### src/rtl/alu_exec_stage.sv
// alu_exec_stage
//   Registered execute stage. Computes add/sub/and/or/slt on two's-complement
//   operands selected by a 3-bit ALU control code, flags zero / signed
//   overflow / illegal code, and hands the result to write-back through a
//   valid/ready handshake. A main output register plus a skid register keep
//   one op per cycle while in_ready comes straight from a flop.
//
// Ports
//   clk, rst_n             clock, asynchronous active-low reset
//   flush                  drop every buffered and incoming operation
//   in_valid / in_ready    upstream handshake (in_ready = !skid full)
//   alu_ctrl, op_a, op_b   operation code and operands
//   in_tag                 destination tag, carried with its result
//   out_valid / out_ready  downstream handshake
//   out_result, out_zero, out_ovf, out_err, out_tag  held operation
module alu_exec_stage #(
  parameter int WIDTH = 32,
  parameter int TAG_W = 5
) (
  input  logic             clk,
  input  logic             rst_n,
  input  logic             flush,
  input  logic             in_valid,
  output logic             in_ready,
  input  logic [2:0]       alu_ctrl,
  input  logic [WIDTH-1:0] op_a,
  input  logic [WIDTH-1:0] op_b,
  input  logic [TAG_W-1:0] in_tag,
  output logic             out_valid,
  input  logic             out_ready,
  output logic [WIDTH-1:0] out_result,
  output logic             out_zero,
  output logic             out_ovf,
  output logic             out_err,
  output logic [TAG_W-1:0] out_tag
);

  localparam int PW = WIDTH + TAG_W + 3;

  localparam logic [2:0] OP_AND = 3'b000;
  localparam logic [2:0] OP_OR  = 3'b001;
  localparam logic [2:0] OP_ADD = 3'b010;
  localparam logic [2:0] OP_SUB = 3'b110;
  localparam logic [2:0] OP_SLT = 3'b111;

  // Packet layout: {err, ovf, zero, tag, result}; reset image has zero=1.
  localparam logic [PW-1:0] RST_PKT = {3'b001, {TAG_W{1'b0}}, {WIDTH{1'b0}}};

  function automatic logic add_ovf(input logic sa, input logic sb, input logic sr);
    return (sa == sb) && (sr != sa);
  endfunction

  function automatic logic sub_ovf(input logic sa, input logic sb, input logic sr);
    return (sa != sb) && (sr != sa);
  endfunction

  // ---- stage p0: combinational compute on the incoming operation ----
  logic signed [WIDTH-1:0] a_p0, b_p0, sum_p0, diff_p0, res_p0;
  logic                    aovf_p0, sovf_p0, ovf_p0, err_p0, zero_p0;
  logic [PW-1:0]           pkt_p0;

  assign a_p0    = op_a;
  assign b_p0    = op_b;
  assign sum_p0  = a_p0 + b_p0;
  assign diff_p0 = a_p0 - b_p0;
  assign aovf_p0 = add_ovf(a_p0[WIDTH-1], b_p0[WIDTH-1], sum_p0[WIDTH-1]);
  assign sovf_p0 = sub_ovf(a_p0[WIDTH-1], b_p0[WIDTH-1], diff_p0[WIDTH-1]);

  always_comb begin
    res_p0 = '0;
    ovf_p0 = 1'b0;
    err_p0 = 1'b0;
    case (alu_ctrl)
      OP_ADD: begin res_p0 = sum_p0;  ovf_p0 = aovf_p0; end
      OP_SUB: begin res_p0 = diff_p0; ovf_p0 = sovf_p0; end
      OP_AND: res_p0 = a_p0 & b_p0;
      OP_OR:  res_p0 = a_p0 | b_p0;
      // Sign of the difference corrected by overflow stays right at the extremes.
      OP_SLT: res_p0 = {{(WIDTH-1){1'b0}}, diff_p0[WIDTH-1] ^ sovf_p0};
      default: err_p0 = 1'b1;
    endcase
  end

  assign zero_p0 = (res_p0 == '0);
  assign pkt_p0  = {err_p0, ovf_p0, zero_p0, in_tag, res_p0};

  // ---- stage p1: output register + skid register ----
  logic          vld_p1, skid_vld_p1;
  logic [PW-1:0] out_pkt_p1, skid_pkt_p1;
  logic          accept, load_out;

  assign accept   = in_valid & ~skid_vld_p1;
  assign load_out = ~vld_p1 | out_ready;

  always_ff @(posedge clk or negedge rst_n) begin
    if (!rst_n) begin
      vld_p1      <= 1'b0;
      skid_vld_p1 <= 1'b0;
      out_pkt_p1  <= RST_PKT;
    end else if (flush) begin
      vld_p1      <= 1'b0;
      skid_vld_p1 <= 1'b0;
    end else if (load_out) begin
      if (skid_vld_p1) begin
        out_pkt_p1  <= skid_pkt_p1;
        vld_p1      <= 1'b1;
        skid_vld_p1 <= 1'b0;
      end else if (accept) begin
        out_pkt_p1 <= pkt_p0;
        vld_p1     <= 1'b1;
      end else begin
        vld_p1 <= 1'b0;
      end
    end else if (accept) begin
      skid_vld_p1 <= 1'b1;
    end
  end

  // Skid data is only meaningful while skid_vld_p1 is set, so it needs no reset.
  always_ff @(posedge clk) begin
    if (accept && !load_out) begin
      skid_pkt_p1 <= pkt_p0;
    end
  end

  assign in_ready   = ~skid_vld_p1;
  assign out_valid  = vld_p1;
  assign out_err    = out_pkt_p1[PW-1];
  assign out_ovf    = out_pkt_p1[PW-2];
  assign out_zero   = out_pkt_p1[PW-3];
  assign out_tag    = out_pkt_p1[WIDTH +: TAG_W];
  assign out_result = out_pkt_p1[WIDTH-1:0];

endmodule

### config.mk
export PLATFORM = ihp-sg13g2
export DESIGN_NAME = alu_exec_stage
export DESIGN_NICKNAME = d
export VERILOG_FILES = /design/src/rtl/alu_exec_stage.sv
export SDC_FILE = /design/constraint.sdc
export NUM_CORES = 1
export LEC_CHECK = 0
export ABC_AREA = 1
export BUFFER_PORTS_ARGS = -buffer_cell sg13g2_buf_2
export CAP_MARGIN = 20
export CORE_UTILIZATION = 45
export CTS_CLUSTER_SIZE = 4
export DETAILED_ROUTE_END_ITERATION = 12
export GPL_TIMING_DRIVEN = 0
export PLACE_DENSITY = 0.79
export REMOVE_ABC_BUFFERS = 1
export SLEW_MARGIN = 20
export SYNTH_ARGS = -nofsm -noshare
export SYNTH_HDL_FRONTEND = slang
export SYNTH_SLANG_ARGS = --single-unit
### constraint.sdc
create_clock -name clk -period 3.5 [get_ports clk]
set_clock_uncertainty 0.2 [all_clocks]
set_input_delay 0.875 -clock clk [delete_from_list [all_inputs] [get_ports clk]]
set_output_delay 0.875 -clock clk [all_outputs]
set_load 0.05 [all_outputs]
==> out/qor.txt, run 1 <==
DRT Metal2 WL: 17.2 mm
initial DRC count: 595
Top cell by count, worst path: nand2_2
Metal4 wire length: 3.47 mm
Seq pwr share: 45.8%
Design Area, Final: 16600 um^2
most numerous cell in the Yosys netlist: nand2_1
Clk pwr share: 29.4%
DRC Markers: 0
H-tree Lvls: 4
PortBufs: 118
sequential area share after synthesis: 32.2%
Net Sw Frac: 26.8%
CTS sink cnt: 82
GRT overflow: 0
Final HPWL DP: 24.4 mm
Slew Limit Fails: 0
Rows: 43
Peak Freq: 242 MHz
maximum vdd drop: 0.00365 V
Root Driver: buf_8
largest net degree at the start of global routing: 17
Yosys top cell by area: dfrbpq_1
Synth Cell Area: 12500 um^2
Fin. Hold Viols: 0
post-route non-filler standard cell count: 1438
biggest cell delay along the critical path: 0.18 ns
Vias: 8406
Worst Path Max Fanout: 3
core area: 27000 um^2
Hold Slack: 0.0840 ns
CP Capture Type: register
post-route antenna net violation count: 0
Placer Congestion: 0.502
crit path kind: in2reg
max-fanout violation count: 1
yosys warns: 1
nets: 1503
final wirelength: 35.4 mm
Tapcells: 0
number of global-route vias before repair: 8164
Yosys top cell area share: 32.2%
setup-violating endpoint count in the final report: 22
max_slew headroom: 88.5%
master of the slowest instance on the critical path: o21ai_1
slew of the pin with the lowest slew margin: 0.289 ns
die area: 40600 um^2
I/O pin count: 119
RSZ-0062 raised after global routing: true
Synth area leaders: dfrbpq_1, nand2_1, o21ai_1
CTS tree: built
Worst Path Required: 3.47 ns
minimum clock period: 4.14 ns
WP data arrival: 4.11 ns
Synth Register Bits: 82
Static Leak: 762 nW
Clock Path Buffers: 2
worst min-delay path category: reg2reg
Initial Utilization: 46.2%
total track usage: 11.4%
routed len/inst: 24.6 um
Cell Pwr Density: 210 nW/um^2
first-pass GRT wire length: 53.2 mm
Area Growth Syn to Fin: 33.0%
Max Cap Viol: 0
combinational cell fraction of total power: 24.8%
Syn Inst Count: 1067
period utilization: 118%
drt pass-1 iters: 5
ant diodes: 0
Setup WS pre-CTS: -1.56 ns
Skew-Pair Late Insertion Delay: 0.29 ns
Die Wd: 201 um
worst r2r path cells: 11
Worst setup SP type: input port
commonest cells in the synthesized netlist: nand2_1, nor2_1, inv_1
dpl cells: 1254
Overall Power: 0.00348 W
Synth cell types: 31
failing checks: fanout limit, setup timing
status: complete, but fails checks
cell-internal power: 0.00255 W
Hold Path Depth: 2
Most used DFF post-synth: dfrbpq_1
share of cells above drive strength 1: 23.9%
Vias/cell: 5.85
Metal3 WL: 14.6 mm
switching power total: 0.000933 W
placed instance area: 13900 um^2
die height: 201 um
Clock transition at path regs: 0.03 ns
initial antenna violation count: 0
worst setup margin: -0.640 ns
Avg Cell Area, Syn: 11.7 um^2
CTS buffer count: 17
[through the flow]
stage | utilization [%] | TNS (ns)
after floorplan | - | -1.57
after global placement | 49.6 | -64.25
after detailed placement | 51.4 | -14.99
after CTS | 60.7 | -4.40
after global routing | 61.5 | -13.71
final | 61.5 | -6.67
[path summary, 6_finish.rpt]
kind | from | end | slack, ns
max | op_a[0] | skid_pkt_p1[37] | -0.64
min | out_pkt_p1[7] | out_pkt_p1[7] | 0.08
max reg2reg | skid_vld_p1 | skid_pkt_p1[24] | 0.92
min reg2reg | out_pkt_p1[7] | out_pkt_p1[7] | 0.08
max in group asynchronous | rst_n | out_pkt_p1[31] | 1.74
min in group asynchronous | rst_n | out_pkt_p1[6] | 0.77
[sequential cells by signal, indices dropped and copies added (netlist names)]
signal       flops
skid_pkt_p1     40
out_pkt_p1      40
out_valid        1
skid_vld_p1      1
[cells by family after synthesis]
family | after synthesis | synth area share (%)
simple gates | 532 | 35.7
flops | 82 | 32.2
xor+xnor | 13 | 1.51
mux | 16 | 2.33
compound gates | 246 | 18.5
other cells | 1 | 0.0582
buf+inv | 177 | 9.75
[layout make-up]
cell class | count | area (um^2)
clock buffers | 17 | 749
clock inverters | 14 | 76.2
fillers | 1457 | 10400
inverters | 141 | 813
multi-input cells | 807 | 7560
flip-flops and latches | 82 | 4020
tie cells | 40 | 290
repair buffers | 337 | 3090
[critical path, delay by kind of cell]
kind	cells	cell delay [ns]
AND/OR/NAND/NOR	39	2.77
buffers and inverters	4	0.30
AO/OA/AOI/OAI	1	0.18
[placed cells by master (no fill, tap or decap), drive strengths merged, types with 3 or more instances in the layout]
cell type,synthesis,final
nand2b,24,24
nor2,151,151
and2,3,3
a22oi,12,12
nor3,8,8
dfrbpq,82,82
mux2,16,16
nand3b,5,5
buf,36,354
inv,141,155
o21ai,118,118
nor2b,21,21
tiehi,1,40
xnor2,13,13
a21oi,106,106
a21o,9,9
nand2,244,244
nand3,73,73
[power by group through the flow]
stage / clock network (W) / logic, W / registers (W)
2_1_floorplan: 0 / 0.000362 / 0.00172
3_3_place_gp: 0 / 0.000684 / 0.00159
3_5_place_dp: 0 / 0.000713 / 0.00160
4_1_cts: 0.00103 / 0.000813 / 0.00159
5_1_grt: 0.00107 / 0.000938 / 0.00161
6_report: 0.00102 / 0.000863 / 0.00159
[timing repair]
| action | 4_1_cts | 5_1_grt |
|---|---|---|
| resized for setup | 89 | 56 |
| hold buffers | 0 | 0 |
| setup buffers | 162 | 49 |
| setup endpoints to repair | 21 | 35 |
| pin swaps | 31 | 36 |
| cloned | 0 | 0 |
[per-layer routing]
layer / up-vias / track usage (%) / part of all wire (%)
Metal4: 6 / 2.04 / 9.8
Metal3: 468 / 17.2 / 41
Metal2: 3742 / 27.9 / 49
Metal1: 4190 / - / -
Metal5: - / 0 / 0.020
Power figures use the tool's default switching activity.
==> run 2, diff against run 1 <==
--- a/config.mk
+++ b/config.mk
@@ -5,14 +5,12 @@
 export SDC_FILE = /design/constraint.sdc
 export NUM_CORES = 1
 export LEC_CHECK = 0
-export ABC_AREA = 1
 export BUFFER_PORTS_ARGS = -buffer_cell sg13g2_buf_2
-export CAP_MARGIN = 20
 export CORE_UTILIZATION = 45
 export CTS_CLUSTER_SIZE = 4
 export DETAILED_ROUTE_END_ITERATION = 12
 export GPL_TIMING_DRIVEN = 0
-export PLACE_DENSITY = 0.79
+export PLACE_DENSITY = 0.78
 export REMOVE_ABC_BUFFERS = 1
 export SLEW_MARGIN = 20
 export SYNTH_ARGS = -nofsm -noshare
==> out/qor.txt, run 2 <==
status: complete, but fails checks
failing checks: fanout limit
Synth Cell Area: 15500 um^2
Die Wd: 221 um
Synth Register Bits: 82
r2r setup slk: 0.68 ns
PortBufs: 118
Final HPWL DP: 32.3 mm
Root Driver: buf_8
Placer Congestion: 0.528
crit path kind: in2reg
CP Capture Type: register
minimum clock period: 3.43 ns
I/O pin count: 119
Vias/cell: 6.56
H-tree Lvls: 4
nets: 1579
max_slew headroom: 84.9%
DRT Metal2 WL: 19.0 mm
setup tns final: 0 ns
max-fanout violation count: 1
WP data arrival: 3.41 ns
worst min-delay path category: reg2reg
first-pass GRT wire length: 60.6 mm
initial DRC count: 802
Peak Freq: 291 MHz
Clock transition at path regs: 0.03 ns
final wirelength: 39.9 mm
routed len/inst: 26.4 um
Tapcells: 0
post-route antenna net violation count: 0
DRC Markers: 0
yosys warns: 1
Clock Path Buffers: 2
period utilization: 98.0%
total track usage: 10.5%
Avg Cell Area, Syn: 12.2 um^2
GRT overflow: 0
Hold Path Sink: out_pkt_p1[9]
Most used DFF post-synth: dfrbpq_1
Synth area leaders: dfrbpq_1, o21ai_1, a21oi_1
commonest cells after routing, fill and taps aside: o21ai_1, buf_1, buf_2, nor2_1, nand2_1
commonest cells in the synthesized netlist: o21ai_1, nand2_1, nor2_1
ant diodes: 0
core area: 33600 um^2
Slew Limit Fails: 0
CTS tree: built
worst r2r path cells: 15
Metal4 wire length: 2.81 mm
largest net degree at the start of global routing: 17
master of the slowest instance on the critical path: nand3_1
initial antenna violation count: 0
share of cells above drive strength 1: 12.7%
Top cell by count, worst path: a221oi_1
slew of the pin with the lowest slew margin: 0.379 ns
Cell Pwr Density: 195 nW/um^2
fin util: 53.4%
Initial Utilization: 46.2%
Top Registers: out_pkt_p1: 40 flops, skid_pkt_p1: 40 flops
sequential area share after synthesis: 25.9%
Worst Path Required: 3.48 ns
R2R Path Start: skid_vld_p1
CP Cell Sequence: buf_2 -> buf_1 -> nand2b_1 -> a221oi_1 -> or4_1 -> a22oi_1 -> nand3_1 -> a21oi_1 -> o21ai_1 -> buf_1 -> a21oi_1 -> a221oi_1 -> a221oi_1 -> and4_1 -> nand4_1 -> buf_2 -> a21o_1
maximum vdd drop: 0.00313 V
Yosys top cell by area: dfrbpq_1
Worst Path Max Fanout: 8
FF-to-FF End: out_pkt_p1[37]
Max Cap Viol: 0
Worst setup SP type: input port
die height: 221 um
most numerous cell in the Yosys netlist: o21ai_1
biggest cell delay along the critical path: 0.26 ns
Skew-Pair Late Insertion Delay: 0.29 ns
Top delay family on crit path: compound AO/OA/AOI/OAI gates
Setup WS pre-CTS: -0.997 ns
Syn Inst Count: 1276
Yosys top cell area share: 25.9%
Area Growth Syn to Fin: 15.5%
CTS sink cnt: 82
most common cell after layout, fill and taps aside: o21ai_1
Metal3 WL: 17.9 mm
Synth cell types: 38
Rows: 48
number of global-route vias before repair: 9379
worst setup margin: 0.0683 ns
CTS buffer count: 17
hold wc startpoint: out_pkt_p1[9]
CP bufs+invs: 4
Vias: 9935
Static Leak: 1070 nW
Hold Path Depth: 2
number of fill cells: 2007
Fin. Hold Viols: 0
drt pass-1 iters: 5
setup-violating endpoint count in the final report: 0
die area: 48800 um^2
run 2: how the worst max path moves through the flow:
stage	start	to	slack, ns	depth (start not counted)
6_report	op_b[4]	out_pkt_p1[37]	0.07	17
5_1_grt	op_b[1]	out_pkt_p1[37]	-0.04	17
4_1_cts	op_a[2]	skid_pkt_p1[37]	0.0004	15
3_5_place_dp	alu_ctrl[0]	out_pkt_p1[37]	-1.0	19
3_3_place_gp	alu_ctrl[0]	out_pkt_p1[37]	-1.22	12
2_1_floorplan	op_b[4]	out_pkt_p1[37]	0.37	13
run 2: cells by family after synthesis:
kind of cell / Yosys count / share of synthesized area [%]
AO/OA/AOI/OAI: 376 / 24.6
other: 1 / 0.0467
flip-flops: 82 / 25.9
XOR/XNOR: 50 / 4.67
multiplexers: 28 / 3.27
buffers and inverters: 172 / 9.61
AND/OR/NAND/NOR: 567 / 31.9
run 2: report_power, final:
part	total (W)	switching, W	internal (W)
Clock	0.00100	0.000308	0.000695
Combinational	0.000930	0.000586	0.000344
Sequential	0.00156	0.0000567	0.00151
Total	0.00350	0.000951	0.00254
run 2: per-layer routing:
layer	global-route usage [%]	up-vias	share of wire, %
Metal5	0	-	0.36
Metal4	0.623	14	7.0
Metal3	17.0	455	45
Metal2	25.3	4535	48
Metal1	-	4931	-
run 2: layout make-up:
cell class	instances	area, um^2	area share, %
flip-flops and latches	82	4020	22.4
multi-input cells	1021	10100	56.2
repair buffers	292	2450	13.6
clock buffers	17	749	4.18
clock inverters	14	76.2	0.425
inverters	48	272	1.52
tie cells	40	290	1.62
run 2: tightest hold or removal path, delay by kind of cell, from the launching register on:
family	cells	cell delay, ns
flops	1	0.17
simple gates	1	0.03
compound gates	1	0.04
run 2: repair_timing:
action                                  CTS  global route
endpoints found under the setup margin    3             6
setup buffers                            22            26
pin swaps                                16            24
resized for setup                        19            26
hold buffers                              0             0
run 2: stage by stage:
step	instance area (um^2)	total power (W)	instances	hold slack, ns
3_5_place_dp	16600	0.00245	1439	0.0748
6_report	17900	0.00350	1514	0.0786
4_1_cts	17700	0.00348	1490	0.0829
2_1_floorplan	14600	0.00213	1191	0.0707
5_1_grt	17900	0.00364	1514	0.0899
3_3_place_gp	15700	0.00240	1309	0.0704
==> run 3, diff against run 2 <==
--- a/config.mk
+++ b/config.mk
@@ -6,6 +6,7 @@
 export NUM_CORES = 1
 export LEC_CHECK = 0
 export BUFFER_PORTS_ARGS = -buffer_cell sg13g2_buf_2
+export CORE_ASPECT_RATIO = 1.25
 export CORE_UTILIZATION = 45
 export CTS_CLUSTER_SIZE = 4
 export DETAILED_ROUTE_END_ITERATION = 12
==> out/qor.txt, run 3 (synthesis gave the netlist of run 2 again) <==
core area: 33800 um^2
I/O pin count: 119
CTS buffer count: 17
max_slew headroom: 83.8%
status: complete, but fails checks
H-tree Lvls: 4
Metal2 GRT Util: 27.2%
setup-violating endpoint count in the final report: 0
Metal3 usage: 16.1%
failing checks: fanout limit
Vias: 10100
switching power total: 0.000955 W
first-pass GRT wire length: 61.4 mm
drt pass-1 iters: 5
initial DRC count: 933
share of cells above drive strength 1: 13.2%
Net Sw Frac: 27.2%
Max Cap Viol: 0
Worst Path Max Fanout: 8
Seq pwr share: 44.6%
WP data arrival: 3.33 ns
Die Wd: 201 um
Clock transition at path regs: 0.03 ns
Cell Pwr Density: 194 nW/um^2
Slew Limit Fails: 0
Vias/cell: 6.57
period utilization: 96.5%
dpl cells: 1436
CTS sink cnt: 82
Root Driver: buf_8
PortBufs: 118
die area: 48800 um^2
commonest cells after routing, fill and taps aside: buf_2, buf_1, o21ai_1, nor2_1, nand2_1
RSZ-0062 raised after global routing: true
Static Leak: 1070 nW
Placer Congestion: 0.512
max-fanout violation count: 1
Clock Path Buffers: 2
Fin. Hold Viols: 0
CTS tree: built
largest net degree at the start of global routing: 17
GRT overflow: 0
fin util: 53.5%
final wirelength: 40.1 mm
DRC Markers: 0
combinational cell fraction of total power: 26.7%
Peak Freq: 296 MHz
Final HPWL DP: 32.0 mm
Clk pwr share: 28.7%
initial antenna violation count: 0
die height: 243 um
total track usage: 10.7%
worst min-delay path category: reg2reg
nets: 1596
minimum clock period: 3.38 ns
ant diodes: 0
Hold Buf Count CTS: 0
Rows: 54
Worst setup SP type: input port
routed len/inst: 26.2 um
number of global-route vias before repair: 9467
crit path kind: in2reg
CP Capture Type: register
Top Registers: out_pkt_p1: 40 flops, skid_pkt_p1: 40 flops
post-route antenna net violation count: 0
cell-internal power: 0.00255 W
Hold Slack: 0.0790 ns
GRT busiest layer: Metal2
Skew-Pair Late Insertion Delay: 0.30 ns
Tapcells: 0
Initial Utilization: 46.0%
Area Growth Syn to Fin: 16.4%
maximum vdd drop: 0.00315 V
post-route non-filler standard cell count: 1531
slew of the pin with the lowest slew margin: 0.406 ns
global routing usage on Metal4: 0.901%
most common cell after layout, fill and taps aside: buf_2
Worst Path Required: 3.45 ns
run 3: cell count changes in the layout (fill, tap and decap cells not counted), sizes merged:
cell,before,now
buf,309,326
run 3: layout make-up:
class	instances	area, um^2
Fill cell	2037	15700
Multi-Input combinational cell	1021	10100
Sequential cell	82	4020
Timing Repair Buffer	309	2570
Clock buffer	17	749
Tie cell	40	290
Inverter	48	267
Clock inverter	14	76.2
run 3: timing repair:
item / 4_1_cts / 5_1_grt
pin swaps: 17 / 38
cloned: 0 / 0
setup buffers: 36 / 31
endpoints found under the hold margin: 0 / 0
resized for setup: 16 / 36
setup endpoints to repair: 4 / 6
run 3: worst paths after layout:
check | slack [ns] | depth (start not counted) | from | endpoint
worst min register to register | 0.08 | 2 | out_pkt_p1[38] | out_pkt_p1[38]
min in group asynchronous | 0.70 | 2 | rst_n | out_pkt_p1[33]
worst max-delay path | 0.12 | 17 | op_a[14] | skid_pkt_p1[37]
worst max register to register | 0.94 | 13 | skid_vld_p1 | skid_pkt_p1[37]
max in group asynchronous | 2.00 | 3 | rst_n | out_pkt_p1[1]
worst min-delay path | 0.08 | 2 | out_pkt_p1[38] | out_pkt_p1[38]
run 3: metrics by stage:
| step | setup TNS [ns] | instance area [um^2] | setup slack, ns | power, W |
|---|---|---|---|---|
| 2_1_floorplan | 0 | 14600 | 0.368 | 0.00213 |
| 3_3_place_gp | -37.06 | 15700 | -1.18 | 0.00240 |
| 3_5_place_dp | -5.94 | 16600 | -1.01 | 0.00245 |
| 4_1_cts | 0 | 17700 | 0.0106 | 0.00349 |
| 5_1_grt | -0.0393 | 18100 | -0.0259 | 0.00365 |
| 6_report | 0 | 18100 | 0.122 | 0.00351 |
run 3: power groups by stage:
stage / sequential, W / clock, W / combinational [W]
3_3_place_gp: 0.00157 / 0 / 0.000831
5_1_grt: 0.00158 / 0.00106 / 0.00102
3_5_place_dp: 0.00157 / 0 / 0.000876
2_1_floorplan: 0.00168 / 0 / 0.000447
4_1_cts: 0.00156 / 0.00102 / 0.000901
6_report: 0.00156 / 0.00101 / 0.000938
run 3: per-layer routing:
metal	vias up	wire length [um]
Metal5	-	25
Metal4	2	3450
Metal3	467	17000
Metal2	4623	19600
Metal1	4967	-
run 3: critical path: stages:
cell	delay (ns)
buf_2	0.06
buf_2	0.13
xnor2_1	0.19
nand2_1	0.11
or4_1	0.20
a21o_1	0.17
a221oi_1	0.16
buf_2	0.13
buf_1	0.07
a21o_1	0.12
a21o_1	0.19
and3_1	0.15
a22oi_1	0.08
a221oi_1	0.21
and4_1	0.21
nand4_1	0.15
o21ai_1	0.13
